The PDK used here is IHP SG13G2 with a modified .lib file: the timing, capacitance and power values were changed, while the .lef, .gds and wire RC files are unchanged. All results below are for the modified .lib, and differ from what the original PDK gives.

`config.mk`:
```
export PLATFORM = ihp-sg13g2
export DESIGN_NAME = fetch_queue
export DESIGN_NICKNAME = d
export VERILOG_FILES = /design/src/rtl/fetch_queue.sv
export SDC_FILE = /design/constraint.sdc
export NUM_CORES = 1
export LEC_CHECK = 0
export BUFFER_PORTS_ARGS = -buffer_cell sg13g2_buf_2
export CORE_MARGIN = 20
export CORE_UTILIZATION = 51
export CTS_CLUSTER_SIZE = 4
export DETAILED_ROUTE_END_ITERATION = 8
export GPL_ROUTABILITY_DRIVEN = 1
export GPL_TIMING_DRIVEN = 1
export LIB_FILES = /design/modified/sg13g2_stdcell_typ_1p20V_25C.lib
export PLACE_DENSITY = 0.71
export SKIP_LAST_GASP = 1
export SYNTH_ARGS = -nofsm -noshare
export SYNTH_HDL_FRONTEND = slang
export SYNTH_SLANG_ARGS = --single-unit
```
`constraint.sdc`:
```
create_clock -name clk_i -period 2.8 [get_ports clk_i]
set_clock_uncertainty 0.05 [all_clocks]
set_input_delay 0.14 -clock clk_i [delete_from_list [all_inputs] [get_ports clk_i]]
set_output_delay 0.14 -clock clk_i [all_outputs]
set_load 0.005 [all_outputs]
```
`src/rtl/fetch_queue.sv`:
```
// Instruction fetch queue: issues in-order fetches under a credit rule and buffers {pc,instr}.
// Define FETCH_QUEUE_BYPASS_EN to forward a response straight to the deq outputs when the queue is empty.
module fetch_queue #(
  parameter int          DEPTH    = 4,
  parameter logic [31:0] RESET_PC = 32'h0000_0000
) (
  input  logic                     clk_i,
  input  logic                     rst_i,
  output logic                     imem_req_o,
  output logic [31:0]              imem_addr_o,
  input  logic                     imem_gnt_i,
  input  logic                     imem_rvalid_i,
  input  logic [31:0]              imem_rdata_i,
  input  logic                     redirect_i,
  input  logic [31:0]              redirect_pc_i,
  input  logic                     deq_ready_i,
  output logic                     deq_valid_o,
  output logic [31:0]              deq_pc_o,
  output logic [31:0]              deq_instr_o,
  output logic [$clog2(DEPTH):0]   count_o
);

  localparam int PW = $clog2(DEPTH);
  localparam int CW = PW + 1;
  localparam logic [CW-1:0] DEPTH_C = CW'(DEPTH);
  localparam logic [CW:0]   DEPTH_X = (CW+1)'(DEPTH);

  logic [31:0]   fetch_pc_q, fetch_pc_d;
  logic [31:0]   resp_pc_q, resp_pc_d;
  logic [PW-1:0] rd_ptr_q, rd_ptr_d;
  logic [PW-1:0] wr_ptr_q, wr_ptr_d;
  logic [CW-1:0] count_q, count_d;
  logic [CW-1:0] outst_q, outst_d;
  logic [CW-1:0] drop_q, drop_d;

  logic [31:0]   fifo_pc_q    [DEPTH];
  logic [31:0]   fifo_instr_q [DEPTH];

  logic [CW:0]   credit_used;
  logic          grant;
  logic          byp;
  logic          pop;
  logic          rsp_drop;
  logic          rsp_keep;
  logic          enq;

  // Live (non-discarded) in-flight responses plus queued entries must fit in the queue.
  always_comb begin
    credit_used = {1'b0, count_q} + {1'b0, outst_q} - {1'b0, drop_q};
    imem_req_o  = !redirect_i && (outst_q < DEPTH_C) && (credit_used < DEPTH_X);
    grant       = imem_req_o && imem_gnt_i;
`ifdef FETCH_QUEUE_BYPASS_EN
    byp         = (count_q == '0) && (drop_q == '0) && imem_rvalid_i && !redirect_i;
`else
    byp         = 1'b0;
`endif
    deq_valid_o = !redirect_i && ((count_q != '0) || byp);
    deq_pc_o    = byp ? resp_pc_q    : fifo_pc_q[rd_ptr_q];
    deq_instr_o = byp ? imem_rdata_i : fifo_instr_q[rd_ptr_q];
    pop         = deq_valid_o && deq_ready_i && (count_q != '0);
    rsp_drop    = imem_rvalid_i && (drop_q != '0);
    rsp_keep    = imem_rvalid_i && (drop_q == '0) && !redirect_i;
    enq         = rsp_keep && !(byp && deq_ready_i);
  end

  always_comb begin
    fetch_pc_d = fetch_pc_q;
    resp_pc_d  = resp_pc_q;
    rd_ptr_d   = rd_ptr_q;
    wr_ptr_d   = wr_ptr_q;
    count_d    = count_q;
    outst_d    = outst_q;
    drop_d     = drop_q;
    if (redirect_i) begin
      // Everything still in flight belongs to the old path, minus a response landing now.
      fetch_pc_d = redirect_pc_i;
      resp_pc_d  = redirect_pc_i;
      rd_ptr_d   = '0;
      wr_ptr_d   = '0;
      count_d    = '0;
      outst_d    = outst_q - CW'(imem_rvalid_i);
      drop_d     = outst_q - CW'(imem_rvalid_i);
    end else begin
      if (grant)    fetch_pc_d = fetch_pc_q + 32'd4;
      if (rsp_keep) resp_pc_d  = resp_pc_q + 32'd4;
      if (enq)      wr_ptr_d   = wr_ptr_q + PW'(1);
      if (pop)      rd_ptr_d   = rd_ptr_q + PW'(1);
      if (rsp_drop) drop_d     = drop_q - CW'(1);
      count_d = count_q + CW'(enq) - CW'(pop);
      outst_d = outst_q + CW'(grant) - CW'(imem_rvalid_i);
    end
  end

  always_ff @(posedge clk_i or posedge rst_i) begin
    if (rst_i) begin
      fetch_pc_q <= RESET_PC;
      resp_pc_q  <= RESET_PC;
      rd_ptr_q   <= '0;
      wr_ptr_q   <= '0;
      count_q    <= '0;
      outst_q    <= '0;
      drop_q     <= '0;
    end else begin
      fetch_pc_q <= fetch_pc_d;
      resp_pc_q  <= resp_pc_d;
      rd_ptr_q   <= rd_ptr_d;
      wr_ptr_q   <= wr_ptr_d;
      count_q    <= count_d;
      outst_q    <= outst_d;
      drop_q     <= drop_d;
    end
  end

  // Storage is data only; validity is tracked by count and the pointers.
  always_ff @(posedge clk_i) begin
    if (enq) begin
      fifo_pc_q[wr_ptr_q]    <= resp_pc_q;
      fifo_instr_q[wr_ptr_q] <= imem_rdata_i;
    end
  end

  assign imem_addr_o = fetch_pc_q;
  assign count_o     = count_q;

endmodule

```
`ihp-sg13g2_excerpts/config.mk`:
```
# Excerpt of ihp-sg13g2/config.mk
# A value set with ?= is a default, which the design's own settings replace.
export DONT_USE_CELLS += \
sg13g2_lgcp_1 \
sg13g2_sighold \
sg13g2_slgcp_1 \
sg13g2_dfrbp_2
export IO_PLACER_V ?= Metal2
export IO_PLACER_H ?= Metal3
export CORE_MARGIN ?= 17.5
export PLACE_DENSITY ?= 0.65
export MIN_ROUTING_LAYER    ?= Metal2
export MAX_ROUTING_LAYER    ?= Metal5
```
`ihp-sg13g2_excerpts/tech.lef`:
```
# Excerpt of ihp-sg13g2/lef/sg13g2_tech.lef
LAYER Metal1
  TYPE ROUTING ;
  DIRECTION HORIZONTAL ;
  PITCH 0.42 ;
  WIDTH 0.16 ;
END Metal1
LAYER Metal2
  TYPE ROUTING ;
  DIRECTION VERTICAL ;
  PITCH 0.48 ;
  WIDTH 0.20 ;
END Metal2
LAYER Metal3
  TYPE ROUTING ;
  DIRECTION HORIZONTAL ;
  PITCH 0.42 ;
  WIDTH 0.20 ;
END Metal3
LAYER Metal4
  TYPE ROUTING ;
  DIRECTION VERTICAL ;
  PITCH 0.48 ;
  WIDTH 0.20 ;
END Metal4
LAYER Metal5
  TYPE ROUTING ;
  DIRECTION HORIZONTAL ;
  PITCH 0.42 ;
  WIDTH 0.20 ;
END Metal5
# Excerpt of ihp-sg13g2/lef/sg13g2_stdcell.lef
SITE CoreSite
  CLASS CORE ;
  SIZE 0.48 BY 3.78 ;
END CoreSite
```
`ihp-sg13g2_excerpts/setRC.tcl`:
```
# Excerpt of ihp-sg13g2/setRC.tcl
# kohm/um and pF/um, for estimates until the routed wires are extracted.
set_layer_rc -layer Metal2 -resistance 2.53519E-03 -capacitance 1.69121E-04
set_layer_rc -layer Metal3 -resistance 1.54329E-03 -capacitance 1.82832E-04
set_layer_rc -layer Metal4 -resistance 6.31424E-04 -capacitance 1.66454E-04
set_layer_rc -layer Metal5 -resistance 6.84051E-04 -capacitance 8.57431E-05
set_wire_rc -signal -resistance 2.07259E-03 -capacitance 1.73072E-04
set_wire_rc -clock -resistance 2.48603E-03 -capacitance 1.44812E-04
```
`ihp-sg13g2_excerpts/modified/cells.lib`:
```
/* modified .lib (not the original values) */
/* An excerpt, not the whole library; the values are the modified ones that the flow read. It holds,
   for a selection of cell families, the type with the most total area after synthesis of the first
   run. It also covers part of the worst setup path after layout of the first run. Some of that
   path's arcs have their delay table, with only the index points near the path's slews and loads.
   Of an arc's conditions, only those that set its delay on the path are kept. Further tables are
   examples, with their first few index points only. Other cells, attributes and tables are omitted.
   */
/* /design/modified/sg13g2_stdcell_typ_1p20V_25C.lib (modified) */
library (sg13g2_stdcell_typ_1p20V_25C) {
  delay_model : table_lookup;
  capacitive_load_unit (1,pf);
  leakage_power_unit : "1pW";
  time_unit : "1ns";
  voltage_unit : "1V";
  input_threshold_pct_fall : 50;
  input_threshold_pct_rise : 50;
  nom_voltage : 1.2;
  output_threshold_pct_fall : 50;
  output_threshold_pct_rise : 50;
  slew_lower_threshold_pct_fall : 20;
  slew_lower_threshold_pct_rise : 20;
  slew_upper_threshold_pct_fall : 80;
  slew_upper_threshold_pct_rise : 80;
  power_lut_template (POWER_7x7ds1) {
    variable_1 : input_transition_time;
    variable_2 : total_output_net_capacitance;
  }
  lu_table_template (TIMING_DELAY_7x7ds1) {
    variable_1 : input_net_transition;
    variable_2 : total_output_net_capacitance;
  }
  power_lut_template (passive_POWER_7x1ds1) {
    variable_1 : input_transition_time;
  }
  cell (sg13g2_a21oi_1) {
    area : 9.072;
    cell_leakage_power : 66.3967;
    pin (Y) {
      direction : "output";
      function : "!((A1*A2)+B1)";
    }
    pin (A1) {
      direction : "input";
      capacitance : 0.00328517;
      rise_capacitance : 0.00325465;
      fall_capacitance : 0.00331569;
    }
    pin (A2) {
      direction : "input";
      capacitance : 0.00332394;
      rise_capacitance : 0.00337444;
      fall_capacitance : 0.00327344;
    }
    pin (B1) {
      direction : "input";
      capacitance : 0.00313734;
      rise_capacitance : 0.00321419;
      fall_capacitance : 0.00306049;
    }
  }
  cell (sg13g2_a221oi_1) {
    area : 14.5152;
    pin (Y) {
      direction : "output";
      function : "!((A1*A2)+(B1*B2)+C1)";
      timing () {
        related_pin : "A1";
        timing_sense : negative_unate;
        timing_type : combinational;
        when : "(A2 * !B1 * !B2 * !C1)";
        cell_fall (TIMING_DELAY_7x7ds1) {
          index_1 ("0.174, 0.3294");
          index_2 ("0.001, 0.0234");
          values ( \
            "0.116188, 0.241302", \
            "0.153207, 0.306304" \
          );
        }
      }
      timing () {
        related_pin : "B2";
        timing_sense : negative_unate;
        timing_type : combinational;
        when : "(A1 * !A2 * B1 * !C1)";
        cell_rise (TIMING_DELAY_7x7ds1) {
          index_1 ("0.0186, 0.0966, 0.174");
          index_2 ("0.001, 0.0234");
          values ( \
            "0.111629, 0.319176", \
            "0.141718, 0.351094", \
            "0.163789, 0.378915" \
          );
        }
      }
    }
    pin (A1) {
      direction : "input";
      capacitance : 0.00323354;
      rise_capacitance : 0.00320596;
      fall_capacitance : 0.00326112;
    }
    pin (A2) {
      direction : "input";
      capacitance : 0.00327269;
      rise_capacitance : 0.00332533;
      fall_capacitance : 0.00322007;
    }
    pin (B1) {
      direction : "input";
      capacitance : 0.00318774;
      rise_capacitance : 0.00317867;
      fall_capacitance : 0.00319681;
    }
    pin (B2) {
      direction : "input";
      capacitance : 0.00329244;
      rise_capacitance : 0.00336292;
      fall_capacitance : 0.00322197;
    }
    pin (C1) {
      direction : "input";
      capacitance : 0.00311293;
      rise_capacitance : 0.00319737;
      fall_capacitance : 0.00302849;
    }
  }
  cell (sg13g2_and2_1) {
    area : 9.072;
    cell_leakage_power : 103.208;
    pin (X) {
      direction : "output";
      function : "(A*B)";
      timing () {
        related_pin : "A";
        timing_sense : positive_unate;
        timing_type : combinational;
        cell_rise (TIMING_DELAY_7x7ds1) {
          index_1 ("0.0186, 0.0966, 0.174");
          index_2 ("0.001, 0.0234, 0.039");
          values ( \
            "0.0603307, 0.122925, 0.162694", \
            "0.0896234, 0.153103, 0.192804", \
            "0.108846, 0.173077, 0.212984" \
          );
        }
      }
    }
    pin (A) {
      direction : "input";
      capacitance : 0.00272054;
      rise_capacitance : 0.00272248;
      fall_capacitance : 0.00271859;
    }
    pin (B) {
      direction : "input";
      capacitance : 0.00271365;
      rise_capacitance : 0.00277077;
      fall_capacitance : 0.00265653;
    }
  }
  cell (sg13g2_buf_1) {
    area : 7.2576;
    cell_leakage_power : 110.317;
    pin (X) {
      direction : "output";
      function : "A";
      internal_power () {
        related_pin : "A";
        rise_power (POWER_7x7ds1) {
          index_1 ("0.0186, 0.0966");
          index_2 ("0.001, 0.0234");
          values ( \
            "0.00548584, 0.00587944", \
            "0.00522533, 0.00554795" \
          );
        }
      }
    }
    pin (A) {
      direction : "input";
      capacitance : 0.0024671;
      rise_capacitance : 0.00249908;
      fall_capacitance : 0.00243511;
    }
  }
  cell (sg13g2_buf_2) {
    area : 9.072;
    pin (X) {
      direction : "output";
      function : "A";
      timing () {
        related_pin : "A";
        timing_sense : positive_unate;
        timing_type : combinational;
        cell_rise (TIMING_DELAY_7x7ds1) {
          index_1 ("0.0186, 0.0966, 0.174, 0.3294");
          index_2 ("0.001, 0.0468");
          values ( \
            "0.067282, 0.151442", \
            "0.11221, 0.197668", \
            "0.14128, 0.228515", \
            "0.18335, 0.27566" \
          );
        }
      }
    }
    pin (A) {
      direction : "input";
      capacitance : 0.00285499;
      rise_capacitance : 0.00290267;
      fall_capacitance : 0.00280732;
    }
  }
  cell (sg13g2_dfrbpq_1) {
    area : 48.9888;
    cell_leakage_power : 520.726;
    pin (Q) {
      direction : "output";
      function : "IQ";
      timing () {
        related_pin : "CLK";
        timing_sense : non_unate;
        timing_type : rising_edge;
        cell_rise (TIMING_DELAY_7x7ds1) {
          index_1 ("0.0186, 0.0966");
          index_2 ("0.001, 0.0234");
          values ( \
            "0.215711, 0.305747", \
            "0.267559, 0.358389" \
          );
        }
      }
    }
    pin (CLK) {
      direction : "input";
      capacitance : 0.00293586;
      rise_capacitance : 0.00314751;
      fall_capacitance : 0.00268893;
      internal_power () {
        rise_power (passive_POWER_7x1ds1) {
          index_1 ("0.0186, 0.0966, 0.174");
          values ( \
            "0.017233, 0.0166304, 0.0166716" \
          );
        }
      }
    }
    pin (D) {
      direction : "input";
      capacitance : 0.0015048;
      rise_capacitance : 0.0014941;
      fall_capacitance : 0.0015155;
    }
    pin (RESET_B) {
      direction : "input";
      capacitance : 0.00539186;
      rise_capacitance : 0.00540239;
      fall_capacitance : 0.00538308;
    }
    ff (IQ,IQN) {
      clear : "RESET_B'";
      clocked_on : "CLK";
      next_state : "D";
    }
  }
  cell (sg13g2_inv_1) {
    area : 5.4432;
    cell_leakage_power : 43.4722;
    pin (Y) {
      direction : "output";
      function : "!(A)";
      timing () {
        related_pin : "A";
        timing_sense : negative_unate;
        timing_type : combinational;
        cell_rise (TIMING_DELAY_7x7ds1) {
          index_1 ("0.0186, 0.0966");
          index_2 ("0.001, 0.0234");
          values ( \
            "0.0255002, 0.105272", \
            "0.0493934, 0.15795" \
          );
        }
      }
    }
    pin (A) {
      direction : "input";
      capacitance : 0.00367034;
      rise_capacitance : 0.00373658;
      fall_capacitance : 0.00360411;
    }
  }
  cell (sg13g2_mux2_1) {
    area : 18.144;
    cell_leakage_power : 229.095;
    pin (X) {
      direction : "output";
      function : "(!S*A0)+(S*A1)";
      timing () {
        related_pin : "A0";
        timing_sense : positive_unate;
        timing_type : combinational;
        cell_rise (TIMING_DELAY_7x7ds1) {
          index_1 ("0.0186, 0.0966, 0.174");
          index_2 ("0.001, 0.0234, 0.039");
          values ( \
            "0.109645, 0.207655, 0.269261", \
            "0.158932, 0.257404, 0.319144", \
            "0.192472, 0.292183, 0.354121" \
          );
        }
      }
      internal_power () {
        related_pin : "S";
        rise_power (POWER_7x7ds1) {
          index_1 ("0.0186, 0.0966");
          index_2 ("0.001, 0.0234, 0.039");
          values ( \
            "0.0146136, 0.0152264, 0.0152706", \
            "0.0144665, 0.0150482, 0.0151423" \
          );
        }
      }
    }
    pin (A0) {
      direction : "input";
      capacitance : 0.00350349;
      rise_capacitance : 0.00355699;
      fall_capacitance : 0.00344998;
    }
    pin (A1) {
      direction : "input";
      capacitance : 0.00363461;
      rise_capacitance : 0.00368789;
      fall_capacitance : 0.00358132;
    }
    pin (S) {
      direction : "input";
      capacitance : 0.00636339;
      rise_capacitance : 0.0064217;
      fall_capacitance : 0.00630508;
    }
  }
  cell (sg13g2_nand2_1) {
    area : 7.2576;
    cell_leakage_power : 56.0595;
    pin (Y) {
      direction : "output";
      function : "!(A*B)";
      timing () {
        related_pin : "A";
        timing_sense : negative_unate;
        timing_type : combinational;
        cell_rise (TIMING_DELAY_7x7ds1) {
          index_1 ("0.0186, 0.0966, 0.174");
          index_2 ("0.001, 0.0234, 0.039");
          values ( \
            "0.0188559, 0.072094, 0.10798", \
            "0.0362756, 0.107496, 0.144662", \
            "0.0449688, 0.135546, 0.17715" \
          );
        }
      }
    }
    pin (A) {
      direction : "input";
      capacitance : 0.00297251;
      rise_capacitance : 0.00301547;
      fall_capacitance : 0.00292955;
    }
    pin (B) {
      direction : "input";
      capacitance : 0.00306746;
      rise_capacitance : 0.00318891;
      fall_capacitance : 0.00294601;
    }
  }
  cell (sg13g2_nor2_1) {
    area : 7.2576;
    cell_leakage_power : 45.6079;
    pin (Y) {
      direction : "output";
      function : "!(A+B)";
    }
    pin (A) {
      direction : "input";
      capacitance : 0.00288865;
      rise_capacitance : 0.00286157;
      fall_capacitance : 0.00291572;
    }
    pin (B) {
      direction : "input";
      capacitance : 0.00277311;
      rise_capacitance : 0.00284313;
      fall_capacitance : 0.00270307;
    }
  }
  cell (sg13g2_nor3_2) {
    area : 16.3296;
    pin (Y) {
      direction : "output";
      function : "!(A+B+C)";
      timing () {
        related_pin : "C";
        timing_sense : negative_unate;
        timing_type : combinational;
        cell_fall (TIMING_DELAY_7x7ds1) {
          index_1 ("0.0186, 0.0966, 0.174");
          index_2 ("0.001, 0.0468");
          values ( \
            "0.0311204, 0.106555", \
            "0.0616145, 0.172475", \
            "0.0772347, 0.2218" \
          );
        }
      }
    }
    pin (A) {
      direction : "input";
      capacitance : 0.00547171;
      rise_capacitance : 0.00540921;
      fall_capacitance : 0.0055342;
    }
    pin (B) {
      direction : "input";
      capacitance : 0.00546421;
      rise_capacitance : 0.00546264;
      fall_capacitance : 0.00546577;
    }
    pin (C) {
      direction : "input";
      capacitance : 0.00529326;
      rise_capacitance : 0.00545599;
      fall_capacitance : 0.00513051;
    }
  }
  cell (sg13g2_o21ai_1) {
    area : 9.072;
    cell_leakage_power : 75.984;
    pin (Y) {
      direction : "output";
      function : "!((A1+A2)*B1)";
      timing () {
        related_pin : "A2";
        timing_sense : negative_unate;
        timing_type : combinational;
        cell_rise (TIMING_DELAY_7x7ds1) {
          index_1 ("0.174, 0.3294, 0.6408");
          index_2 ("0.001, 0.0234, 0.039");
          values ( \
            "0.100944, 0.266719, 0.36731", \
            "0.128643, 0.326888, 0.433406", \
            "0.169524, 0.422952, 0.549075" \
          );
        }
      }
    }
    pin (A1) {
      direction : "input";
      capacitance : 0.00316926;
      rise_capacitance : 0.00325633;
      fall_capacitance : 0.00308218;
    }
    pin (A2) {
      direction : "input";
      capacitance : 0.00314016;
      rise_capacitance : 0.00331589;
      fall_capacitance : 0.00296444;
    }
    pin (B1) {
      direction : "input";
      capacitance : 0.00301705;
      rise_capacitance : 0.00310164;
      fall_capacitance : 0.00293246;
    }
  }
  cell (sg13g2_or2_1) {
    area : 9.072;
    cell_leakage_power : 108.001;
    pin (X) {
      direction : "output";
      function : "(A+B)";
      timing () {
        related_pin : "A";
        timing_sense : positive_unate;
        timing_type : combinational;
        cell_rise (TIMING_DELAY_7x7ds1) {
          index_1 ("0.0186, 0.0966, 0.174");
          index_2 ("0.001, 0.0234");
          values ( \
            "0.081168, 0.176171", \
            "0.134684, 0.23044", \
            "0.169196, 0.266204" \
          );
        }
      }
    }
    pin (A) {
      direction : "input";
      capacitance : 0.00293781;
      rise_capacitance : 0.00292657;
      fall_capacitance : 0.00294905;
    }
    pin (B) {
      direction : "input";
      capacitance : 0.00273357;
      rise_capacitance : 0.00279526;
      fall_capacitance : 0.00267187;
    }
  }
  cell (sg13g2_tiehi) {
    area : 7.2576;
    cell_leakage_power : 57.4854;
    pin (L_HI) {
      direction : "output";
      function : "1";
    }
  }
  cell (sg13g2_xnor2_1) {
    area : 14.5152;
    cell_leakage_power : 175.29;
    pin (Y) {
      direction : "output";
      function : "!(A^B)";
      timing () {
        related_pin : "B";
        timing_sense : non_unate;
        timing_type : combinational;
        cell_fall (TIMING_DELAY_7x7ds1) {
          index_1 ("0.0966, 0.174, 0.3294");
          index_2 ("0.001, 0.0234");
          values ( \
            "0.0736084, 0.189188", \
            "0.090822, 0.223103", \
            "0.113035, 0.279072" \
          );
        }
      }
    }
    pin (A) {
      direction : "input";
      capacitance : 0.00601532;
      rise_capacitance : 0.00605083;
      fall_capacitance : 0.0059798;
    }
    pin (B) {
      direction : "input";
      capacitance : 0.00544449;
      rise_capacitance : 0.00546728;
      fall_capacitance : 0.0054217;
    }
  }
}
```
# results with the modified .lib
# == Use of the excerpt's cells after synthesis of the first run ==
# synth_cell_usage
cell,n,total_area_um2
dfrbpq_1,331,16215.3
mux2_1,285,5171.0
buf_1,86,624.2
xnor2_1,31,450.0
nor2_1,36,261.3
nand2_1,34,246.8
o21ai_1,27,244.9
and2_1,19,172.4
a21oi_1,17,154.2
nor3_2,7,114.3
inv_1,20,108.9
a221oi_1,5,72.6
or2_1,6,54.4
buf_2,5,45.4
tiehi,1,7.3
other types (19),203,4144.1
total,1113,28086.9

# == Worst setup path after layout of the first run, arc by arc ==
# Extracted parasitics: loads include the wires, and delays are computed at the effective capacitance, not at the whole load.
# layout_launch
path_kind,register to output
launch_clk_at_ns,0.5098
# layout_arcs
cell,pins,edges,wire_delay_in_ns,in_slew_ns,load_cap_pF,cell_delay_ns
dfrbpq_1,CLK->Q,rise->rise,0.0000,0.0253,0.0223,0.3056
xnor2_1,B->Y,rise->rise,0.0002,0.1343,0.0071,0.1412
xnor2_1,B->Y,rise->fall,0.0000,0.1107,0.0217,0.1864
o21ai_1,A2->Y,fall->rise,0.0003,0.1786,0.0149,0.2050
a221oi_1,A1->Y,rise->fall,0.0001,0.1776,0.0050,0.1394
a221oi_1,B2->Y,fall->rise,0.0000,0.1071,0.0123,0.2503
buf_2,A->X,rise->rise,0.0002,0.2235,0.0306,0.2119
buf_2,A->X,rise->rise,0.0002,0.0912,0.0379,0.1770
nor3_2,C->Y,rise->fall,0.0014,0.1044,0.0095,0.0844
buf_2,A->X,fall->fall,0.0002,0.0972,0.0088,0.1299
# layout_path_end
t_arrival_ns,2.3434
required_time_ns,2.6100
setup_slack_ns,0.2666

# results with the modified .lib
==> impl_results.md, run 1 <==
- Vias in the first global route: 11315
- Cells after synthesis: 1113
- Final Cell Area: 0.03779 sq mm
- Max-slew violations: 0
- Initial antenna violation count: 0
- Pwr Total: 23.81 mW
- DRC Markers: 0
- Failing checks: max-fanout violations
- Synth Cell Area: 0.02809 sq mm
- Min-delay src: imem_gnt_i
- Die ar.: 0.07545 sq mm
- PortBufs: 170
- Worst path most repeated cell: buf_2
- Max cap viols: 0
- PD cells: 630.1 mW/mm^2
- Ports: 171
- TritonCTS clock tree: built
- Worst-Skew Late Latency: 0.51 ns
- Worst vdd rail ir drop: 6.889 mV
- Worst Setup Start Kind: register
- Rel. slew slack: 0.7937
- Multi-input logic area: 0.01092 sq mm
- Final setup viols: 0
- Largest net degree at the start of global routing: 17
- Register area share after synthesis: 0.5773
- CORE AREA: 0.05401 sq mm
- H-tree depth: 4
- Yosys cell types: 34
- Final Hold Fails: 0
- N_taps: 0
- Outcome: complete, but fails checks
- Crit path DAT: 2.34 ns
- DIE WIDTH: 274.7 um
- Synth warn: 1
- DR pass1 iterations: 4
- CP max stage delay: 0.31 ns
- Max-fanout violation count: 1
- Final net count: 1796
- Via count: 10003
- GR Overflow Total: 0
- Clock root buffer: buf_8
- CP max-delay cell: dfrbpq_1
- WL/cell: 30.85 um
- Fillers: 2225
- Syn-to-layout area delta: 34.56%
- Max Root-Sink Buffers: 3
- Synth Register Bits: 331
- CTS clock-pin slew for the worst setup and hold paths: 0.03 ns
- Setup TNS Final: 0 ns
- Slew @ Worst Pin: 0.5173 ns
- CP cell instances: xnor2_1 > xnor2_1 > o21ai_1 > a221oi_1 > a221oi_1 > buf_2 > buf_2 > nor3_2 > buf_2
- Static leakage: 1341 nW
- Total track usage: 0.09321
- # rows: 61
- Die height: 274.7 um
- Syn Area/Cell: 25.24 sq um
- Tmin final: 2.533 ns
- First-pass GRT wire length: 82990 um
- Final wirelength: 53610 um
- Initial drt markers: 322
- Antenna-violating nets left: 0
- Critical path required time: 2.61 ns
- Seq. cell area: 0.01622 sq mm
- Num CTS Buffers: 100
- Post-DP HPWL: 39160 um
- CTS Sinks: 331
- CP max FO: 6
- Via-to-Cell Ratio: 5.755
- Initial Utilization: 0.5200
- Most common cell after layout, fill and taps aside: dfrbpq_1
- Max Fclk: 0.3947 GHz
- Placed Area: 0.03159 sq mm
- Share of layout cells above drive strength 1: 0.1864
- Crit share post-route: 0.9048
- Most frequent cells in the layout: dfrbpq_1 (331), mux2_1 (285), tiehi (256), buf_2 (190), buf_16 (112)
- Antenna diodes: 0
- Final Wtd Congestion: 0.5615
- Hold crit path type: in -> reg
- Crit. End Element: primary output
- RSZ-0062 raised after global routing: false
- Cell family with the largest share of critical-path delay: compound AO/OA/AOI/OAI gates
- Buf+Inv Stages, Crit Path: 3
- Worst setup path startpoint: outst_q[1]
- Critical path type: reg -> out
- FF-to-FF Start: outst_q[1]
## stage by stage
stage          setup slack [ns]  utilization  cells  hold slack [ns]
2_1_floorplan            0.5084            -   1368           0.1954
4_1_cts                 0.03940       0.6994   1737          0.02976
5_1_grt                 0.01105       0.6997   1738          0.04111
3_3_place_gp             0.4912       0.5848   1557           0.2948
6_report                 0.2666       0.6997   1738          0.04616
3_5_place_dp             0.3884       0.5848   1557           0.3011
## final cells by class
type / instances / area share
flip-flops and latches: 331 / 0.4290
clock buffers: 114 / 0.1353
tie cells: 256 / 0.04916
inverters: 20 / 0.002880
multi-input cells: 662 / 0.2889
repair buffers: 355 / 0.09472
## power by group
| group | switching (mW) | internal [mW] |
|---|---|---|
| registers | 0.507 | 12.2 |
| logic | 1.09 | 2.34 |
| clock network | 2.13 | 5.57 |
## cells by family (layout without fill, tap and decap cells)
family | count (synthesis) | after routing | synth area share
multiplexers | 349 | 349 | 0.2709
flip-flops | 331 | 331 | 0.5773
AND/OR/NAND/NOR | 205 | 205 | 0.07054
buffers and inverters | 119 | 489 | 0.03391
XOR/XNOR | 56 | 56 | 0.02894
AO/OA/AOI/OAI | 52 | 52 | 0.01809
other | 1 | 256 | 0.0002584
## layer usage
metal	vias up	GRT usage	routed length (um)
Metal5	-	0	15
Metal3	40	0.1553	24490
Metal4	3	0.0005099	212
Metal1	5343	-	-
Metal2	4617	0.2236	28890
## worst register-to-register path, delay by kind of cell, from the launching register on
kind | cells | stage delay [ns]
AO/OA/AOI/OAI | 3 | 0.48
flip-flops | 1 | 0.31
buffers and inverters | 2 | 0.40
AND/OR/NAND/NOR | 3 | 0.67
XOR/XNOR | 2 | 0.38
## flip-flops by register name (all words and copies together), names as in the netlist
name	flops
count_o	3
fifo_pc_q	128
drop_q	3
wr_ptr_q	2
imem_addr_o	31
fifo_instr_q	128
outst_q	3
rd_ptr_q	2
resp_pc_q	31
## path summary, 6_finish.rpt
| path | end | slack (ns) | cells past startpoint |
|---|---|---|---|
| worst max register to register | imem_addr_o[25] | 0.27 | 10 |
| worst min register to register | fifo_pc_q[1][6] | 0.31 | 2 |
| min in group asynchronous | imem_addr_o[22] | 0.12 | 2 |
| worst max-delay path | imem_req_o | 0.27 | 9 |
| max in group asynchronous | imem_addr_o[3] | 1.87 | 4 |
| worst min-delay path | outst_q[0] | 0.05 | 4 |
## synthesized netlist by cell type
cell type	count	area share
nand2_1	34	0.0088
dfrbpq_1	331	0.58
and3_1	2	0.00090
and4_1	11	0.0057
nor3_2	7	0.0041
xor2_1	25	0.013
a21o_1	2	0.00090
buf_4	4	0.0021
a22oi_1	1	0.00039
mux4_1	64	0.087
a21oi_1	17	0.0055
a221oi_1	5	0.0026
nor2_1	36	0.0093
nor4_1	7	0.0027
buf_2	5	0.0016
nand3b_1	5	0.0023
or2_1	6	0.0019
buf_16	1	0.0016
nand3_1	16	0.0052
nor3_1	26	0.0084
buf_8	3	0.0025
and2_1	19	0.0061
or4_1	1	0.00052
inv_1	20	0.0039
mux2_1	285	0.18
nand2b_1	9	0.0029
buf_1	86	0.022
nor2b_1	10	0.0032
xnor2_1	31	0.016
tiehi	1	0.00026
o21ai_1	27	0.0087
nor4_2	6	0.0047
nand4_1	9	0.0035
nor2_2	1	0.00039
## what timing repair did
action,in CTS,in global routing
endpoints found under the setup margin,0,1
setup buffers,0,1
gates resized for setup,0,2
hold buffers,66,0
endpoints found under the hold margin,196,0
Power figures use the tool's default switching activity.
==> run 2: changes to the inputs <==
--- a/config.mk
+++ b/config.mk
@@ -6,6 +6,7 @@
 export NUM_CORES = 1
 export LEC_CHECK = 0
 export BUFFER_PORTS_ARGS = -buffer_cell sg13g2_buf_2
+export CORE_ASPECT_RATIO = 0.6
 export CORE_MARGIN = 20
 export CORE_UTILIZATION = 51
 export CTS_CLUSTER_SIZE = 4
@@ -13,7 +14,7 @@
 export GPL_ROUTABILITY_DRIVEN = 1
 export GPL_TIMING_DRIVEN = 1
 export LIB_FILES = /design/modified/sg13g2_stdcell_typ_1p20V_25C.lib
-export PLACE_DENSITY = 0.71
+export PLACE_DENSITY = 0.83
 export SKIP_LAST_GASP = 1
 export SYNTH_ARGS = -nofsm -noshare
 export SYNTH_HDL_FRONTEND = slang
# results with the modified .lib
==> impl_results.md, run 2 (synthesized netlist as in run 1, its figures left out) <==
- Outcome: complete, but fails checks
- Failing checks: max-fanout violations
- Final Cell Area: 0.03777 sq mm
- Most frequent cells in the layout: dfrbpq_1 (331), mux2_1 (285), tiehi (256), buf_2 (192), buf_16 (113)
- Hold buffers post-CTS: 66
- Placed Area: 0.03156 sq mm
- Initial Utilization: 0.5228
- # rows: 47
- Switch share: 0.1592
- Hold crit path type: in -> reg
- WL/cell: 32.73 um
- H-tree depth: 4
- Syn-to-layout area delta: 34.48%
- PortBufs: 170
- Seq. cell area: 0.01622 sq mm
- Worst Setup Start Kind: register
- Switch Pwr: 3.804 mW
- Worst vdd rail ir drop: 9.210 mV
- Crit. End Element: primary output
- Via-to-Cell Ratio: 6.010
- First-pass GRT wire length: 86710 um
- Initial antenna violation count: 0
- Post-DP HPWL: 40130 um
- Max Fclk: 0.3939 GHz
- Final Hold Fails: 0
- Worst-Skew Late Latency: 0.41 ns
- Clock root buffer: buf_16
- GR Overflow Total: 0
- Total track usage: 0.09816
- CP max-delay cell: dfrbpq_1
- Clk network pwr share: 0.323
- CP max stage delay: 0.32 ns
- Max-slew violations: 0
- Critical path type: reg -> out
- Final wirelength: 56780 um
- Antenna-violating nets left: 0
- Max cap viols: 0
- Largest net degree at the start of global routing: 17
- PostCTS Resize Cnt: 0
- Max-fanout violation count: 1
- DR pass1 iterations: 5
- Die ar.: 0.07606 sq mm
- Final setup viols: 0
- DIE WIDTH: 343.0 um
- TritonCTS clock tree: built
- Final net count: 1793
- Tmin final: 2.539 ns
- Gate power share: 0.145
- Fillers: 2044
- Max Root-Sink Buffers: 3
- Multi-input logic area: 0.01091 sq mm
- Via count: 10427
- Ports: 171
- Static leakage: 1355 nW
- CORE AREA: 0.05372 sq mm
- Post-CTS Setup Bufs: 0
- Rel. slew slack: 0.8002
- Internal Pwr Total: 20.09 mW
- Vias in the first global route: 11563
- DRC Markers: 0
- Final Wtd Congestion: 0.5327
- N_taps: 0
- Crit share post-route: 0.9067
- Crit path DAT: 2.35 ns
- Setup TNS Final: 0 ns
- RSZ-0062 raised after global routing: false
- Die height: 221.8 um
- Most common cell after layout, fill and taps aside: dfrbpq_1
- Share of layout cells above drive strength 1: 0.1873
- CTS clock-pin slew for the worst setup and hold paths: 0.03 ns
- Num CTS Buffers: 100
- CP max FO: 7
- CTS Sinks: 331
- PD cells: 632.7 mW/mm^2
- CP cell instances: xnor2_1 > xnor2_1 > o21ai_1 > a221oi_1 > a221oi_1 > buf_1 > buf_1 > nor3_1 > buf_2
- Critical path required time: 2.61 ns
- Reg power frac: 0.532
- Slew @ Worst Pin: 0.5011 ns
- Initial drt markers: 439
- Antenna diodes: 0
- Largest regs: fifo_instr_q x128, fifo_pc_q x128
[run 2: final cells by class]
class,count,area share
Clock buffer,114,0.1359
Timing Repair Buffer,352,0.09381
Sequential cell,331,0.4293
Multi-Input combinational cell,662,0.2889
Tie cell,256,0.04919
Inverter,20,0.002882
[run 2: layer usage]
metal	vias to the layer above	global-route usage	wire length (um)
Metal5	-	0	11
Metal2	4902	0.2342	29390
Metal4	4	0.002164	1304
Metal3	196	0.1640	26080
Metal1	5325	-	-
[run 2: power by group through the flow]
stage / Combinational, mW / Clock [mW] / Sequential (mW)
6_report: 3.47 / 7.73 / 12.7
5_1_grt: 3.70 / 7.97 / 12.8
4_1_cts: 3.49 / 7.75 / 12.7
3_5_place_dp: 3.38 / 0 / 12.8
3_3_place_gp: 3.33 / 0 / 12.7
2_1_floorplan: 2.67 / 0 / 12.6
[run 2: worst paths after layout]
check / from / endpoint / slack, ns / cells past startpoint
max: outst_q[1] / imem_req_o / 0.26 / 9
min: deq_ready_i / count_o[2] / 0.05 / 4
max reg2reg: drop_q[1] / resp_pc_q[26] / 0.33 / 8
min reg2reg: fifo_pc_q[1][5] / fifo_pc_q[1][5] / 0.31 / 2
max in group asynchronous: rst_i / imem_addr_o[1] / 1.74 / 4
min in group asynchronous: rst_i / imem_addr_o[28] / 0.20 / 2
[run 2: critical path, delay by kind of cell (launching register included)]
family	cells	cell delay, ns
flip-flops	1	0.32
AND/OR/NAND/NOR	1	0.09
buffers and inverters	3	0.63
AO/OA/AOI/OAI	3	0.57
XOR/XNOR	2	0.33
[run 2: metrics by stage]
| stage | cells | worst slack (ns) | total power [mW] | hold WS, ns | utilization |
|---|---|---|---|---|---|
| 6_report | 1735 | 0.2611 | 23.90 | 0.05431 | 0.7031 |
| 5_1_grt | 1735 | 0.06845 | 24.46 | 0.03432 | 0.7031 |
| 4_1_cts | 1735 | 0.2752 | 23.94 | 0.01019 | 0.7031 |
| 3_5_place_dp | 1555 | 0.4791 | 16.15 | 0.2977 | 0.5874 |
| 3_3_place_gp | 1555 | 0.5450 | 16.05 | 0.2890 | 0.5874 |
| 2_1_floorplan | 1368 | 0.5084 | 15.22 | 0.1954 | - |
==> run 3: changes to the inputs <==
--- a/config.mk
+++ b/config.mk
@@ -14,7 +14,7 @@
 export GPL_ROUTABILITY_DRIVEN = 1
 export GPL_TIMING_DRIVEN = 1
 export LIB_FILES = /design/modified/sg13g2_stdcell_typ_1p20V_25C.lib
-export PLACE_DENSITY = 0.83
+export PLACE_DENSITY = 0.86
 export SKIP_LAST_GASP = 1
 export SYNTH_ARGS = -nofsm -noshare
 export SYNTH_HDL_FRONTEND = slang
==> constraint.sdc (replaced) <==
create_clock -name clk_i -period 2.1 [get_ports clk_i]
set_clock_uncertainty 0.05 [all_clocks]
set_input_delay 0.105 -clock clk_i [delete_from_list [all_inputs] [get_ports clk_i]]
set_output_delay 0.105 -clock clk_i [all_outputs]
set_load 0.005 [all_outputs]
# results with the modified .lib
==> impl_results.md, run 3 (synthesized netlist as in run 1, its figures left out) <==
- CTS Sinks: 331
- First-pass GRT wire length: 92620 um
- Die ar.: 0.07606 sq mm
- DR pass1 iterations: 4
- Most frequent cells in the layout: dfrbpq_1 (326), mux2_1 (285), tiehi (256), buf_2 (209), buf_16 (113)
- Max-fanout violation count: 1
- Static leakage: 1308 nW
- Max Root-Sink Buffers: 3
- Metal3 usage: 0.1724
- DIE WIDTH: 343.0 um
- CORE AREA: 0.05372 sq mm
- Initial antenna violation count: 0
- Final Wtd Congestion: 0.5368
- Rel. slew slack: 0.7995
- Final wirelength: 63650 um
- Share of layout cells above drive strength 1: 0.2233
- CTS clock-pin slew for the worst setup and hold paths: 0.03 ns
- Worst-Skew Late Latency: 0.42 ns
- GRT Metal2 Usage: 0.2579
- Tmin final: 2.494 ns
- Final setup viols: 34
- Hold crit path type: in -> reg
- Dpl cells: 1602
- Critical path required time: 2.29 ns
- CP max FO: 3
- Gate power share: 0.164
- Largest regs: fifo_instr_q x128, fifo_pc_q x128
- Crit. End Element: register
- Fin worst setup slack: -0.3941 ns
- H-tree depth: 4
- N_taps: 0
- Die height: 221.8 um
- Layout Cells excl Fill: 1805
- Utilization after layout: 0.7242
- Switch share: 0.1667
- Switch Pwr: 5.453 mW
- Outcome: complete, but fails checks
- Post-DP HPWL: 41930 um
- Fillers: 1965
- TritonCTS clock tree: built
- Max-slew violations: 0
- Ports: 171
- Most common cell after layout, fill and taps aside: dfrbpq_1
- Final net count: 1858
- Placed Area: 0.03218 sq mm
- Via-to-Cell Ratio: 6.203
- Failing checks: max-fanout violations, negative setup slack
- Num CTS Buffers: 100
- Final Cell Area: 0.03891 sq mm
- Initial Utilization: 0.5228
- Vias in the first global route: 11950
- Initial drt markers: 726
- Grt peak-use layer: Metal2
- Antenna-violating nets left: 0
- Crit path DAT: 2.68 ns
- Max Fclk: 0.4009 GHz
- Internal Pwr Total: 27.25 mW
- DRC Markers: 0
- PD cells: 840.6 mW/mm^2
- Worst vdd rail ir drop: 16.04 mV
- Worst Setup Start Kind: register
- Clk network pwr share: 0.319
- Clock root buffer: buf_16
- GR Overflow Total: 0
- Final Hold Fails: 0
- Reg power frac: 0.518
- WL/cell: 35.26 um
- Critical path type: reg -> reg
- PortBufs: 170
- Syn-to-layout area delta: 38.53%
- RSZ-0062 raised after global routing: true
- Antenna diodes: 0
- Slew @ Worst Pin: 0.5027 ns
- Max cap viols: 0
- Crit share post-route: 1.188
- Via count: 11197
- Largest net degree at the start of global routing: 17
- Global Route Metal4 Usage: 0.002221
- Total track usage: 0.1058
- # rows: 47
-- run 3: cell types whose count changed in the layout (fill, tap and decap cells not counted), sizes merged --
cell,previous run,this run
buf,400,470
-- run 3: final cells by class --
cell class                      count  area, sq um  share of cell area
Clock buffer                      119         5171              0.1329
Inverter                           20        110.7            0.002845
Multi-Input combinational cell    662        11080              0.2848
Sequential cell                   331        16220              0.4170
Tie cell                          256         1858             0.04775
Timing Repair Buffer              417         4463              0.1147
-- run 3: critical path, stage by stage (launching register included) --
cell and delay (ns):
dfrbpq_2 0.27, buf_1 0.11, nor2_1 0.14, or2_1 0.20, a22oi_1 0.11, a221oi_1 0.20
a221oi_1 0.19, buf_2 0.20, buf_8 0.12, buf_1 0.09, nor3_2 0.17, buf_1 0.16
xor2_1 0.13, mux2_1 0.17
-- run 3: power by group through the flow --
| stage | logic, mW | registers [mW] | clock network (mW) |
|---|---|---|---|
| 3_3_place_gp | 4.64 | 16.9 | 0 |
| 2_1_floorplan | 3.56 | 16.7 | 0 |
| 3_5_place_dp | 4.72 | 17.0 | 0 |
| 4_1_cts | 5.12 | 16.9 | 10.4 |
| 6_report | 5.36 | 16.9 | 10.4 |
| 5_1_grt | 5.65 | 17.0 | 10.7 |
-- run 3: stage by stage --
stage	hold slack [ns]	setup TNS (ns)	setup slack (ns)	power, mW
2_1_floorplan	0.1604	0	0.003148	20.29
3_3_place_gp	0.2974	-0.1331	-0.03452	21.55
3_5_place_dp	0.3048	-1.778	-0.1400	21.69
4_1_cts	0.05743	-3.512	-0.1737	32.40
5_1_grt	0.09321	-11.90	-0.5240	33.38
6_report	0.1142	-8.360	-0.3941	32.71
-- run 3: layer usage --
layer	routed length, um	vias to the layer above	part of all wire
Metal5	95	-	0.0015
Metal4	2581	6	0.041
Metal3	28430	399	0.45
Metal2	32550	5342	0.51
Metal1	-	5450	-
-- run 3: worst paths after layout --
kind | from | end | slack [ns] | cells past startpoint
max | outst_q[1] | imem_addr_o[13] | -0.39 | 13
min | redirect_i | imem_addr_o[1] | 0.11 | 2
max reg2reg | outst_q[1] | imem_addr_o[13] | -0.39 | 13
min reg2reg | fifo_pc_q[1][27] | fifo_pc_q[1][27] | 0.33 | 2
max in group asynchronous | rst_i | imem_addr_o[8] | 1.16 | 5
min in group asynchronous | rst_i | imem_addr_o[31] | 0.27 | 3
-- run 3: repair_timing --
action	in CTS	in global routing
endpoints found under the hold margin	185	0
hold buffers	66	0
setup buffers	13	7
pin swaps	19	20
endpoints found under the setup margin	41	130
resized for setup	23	38
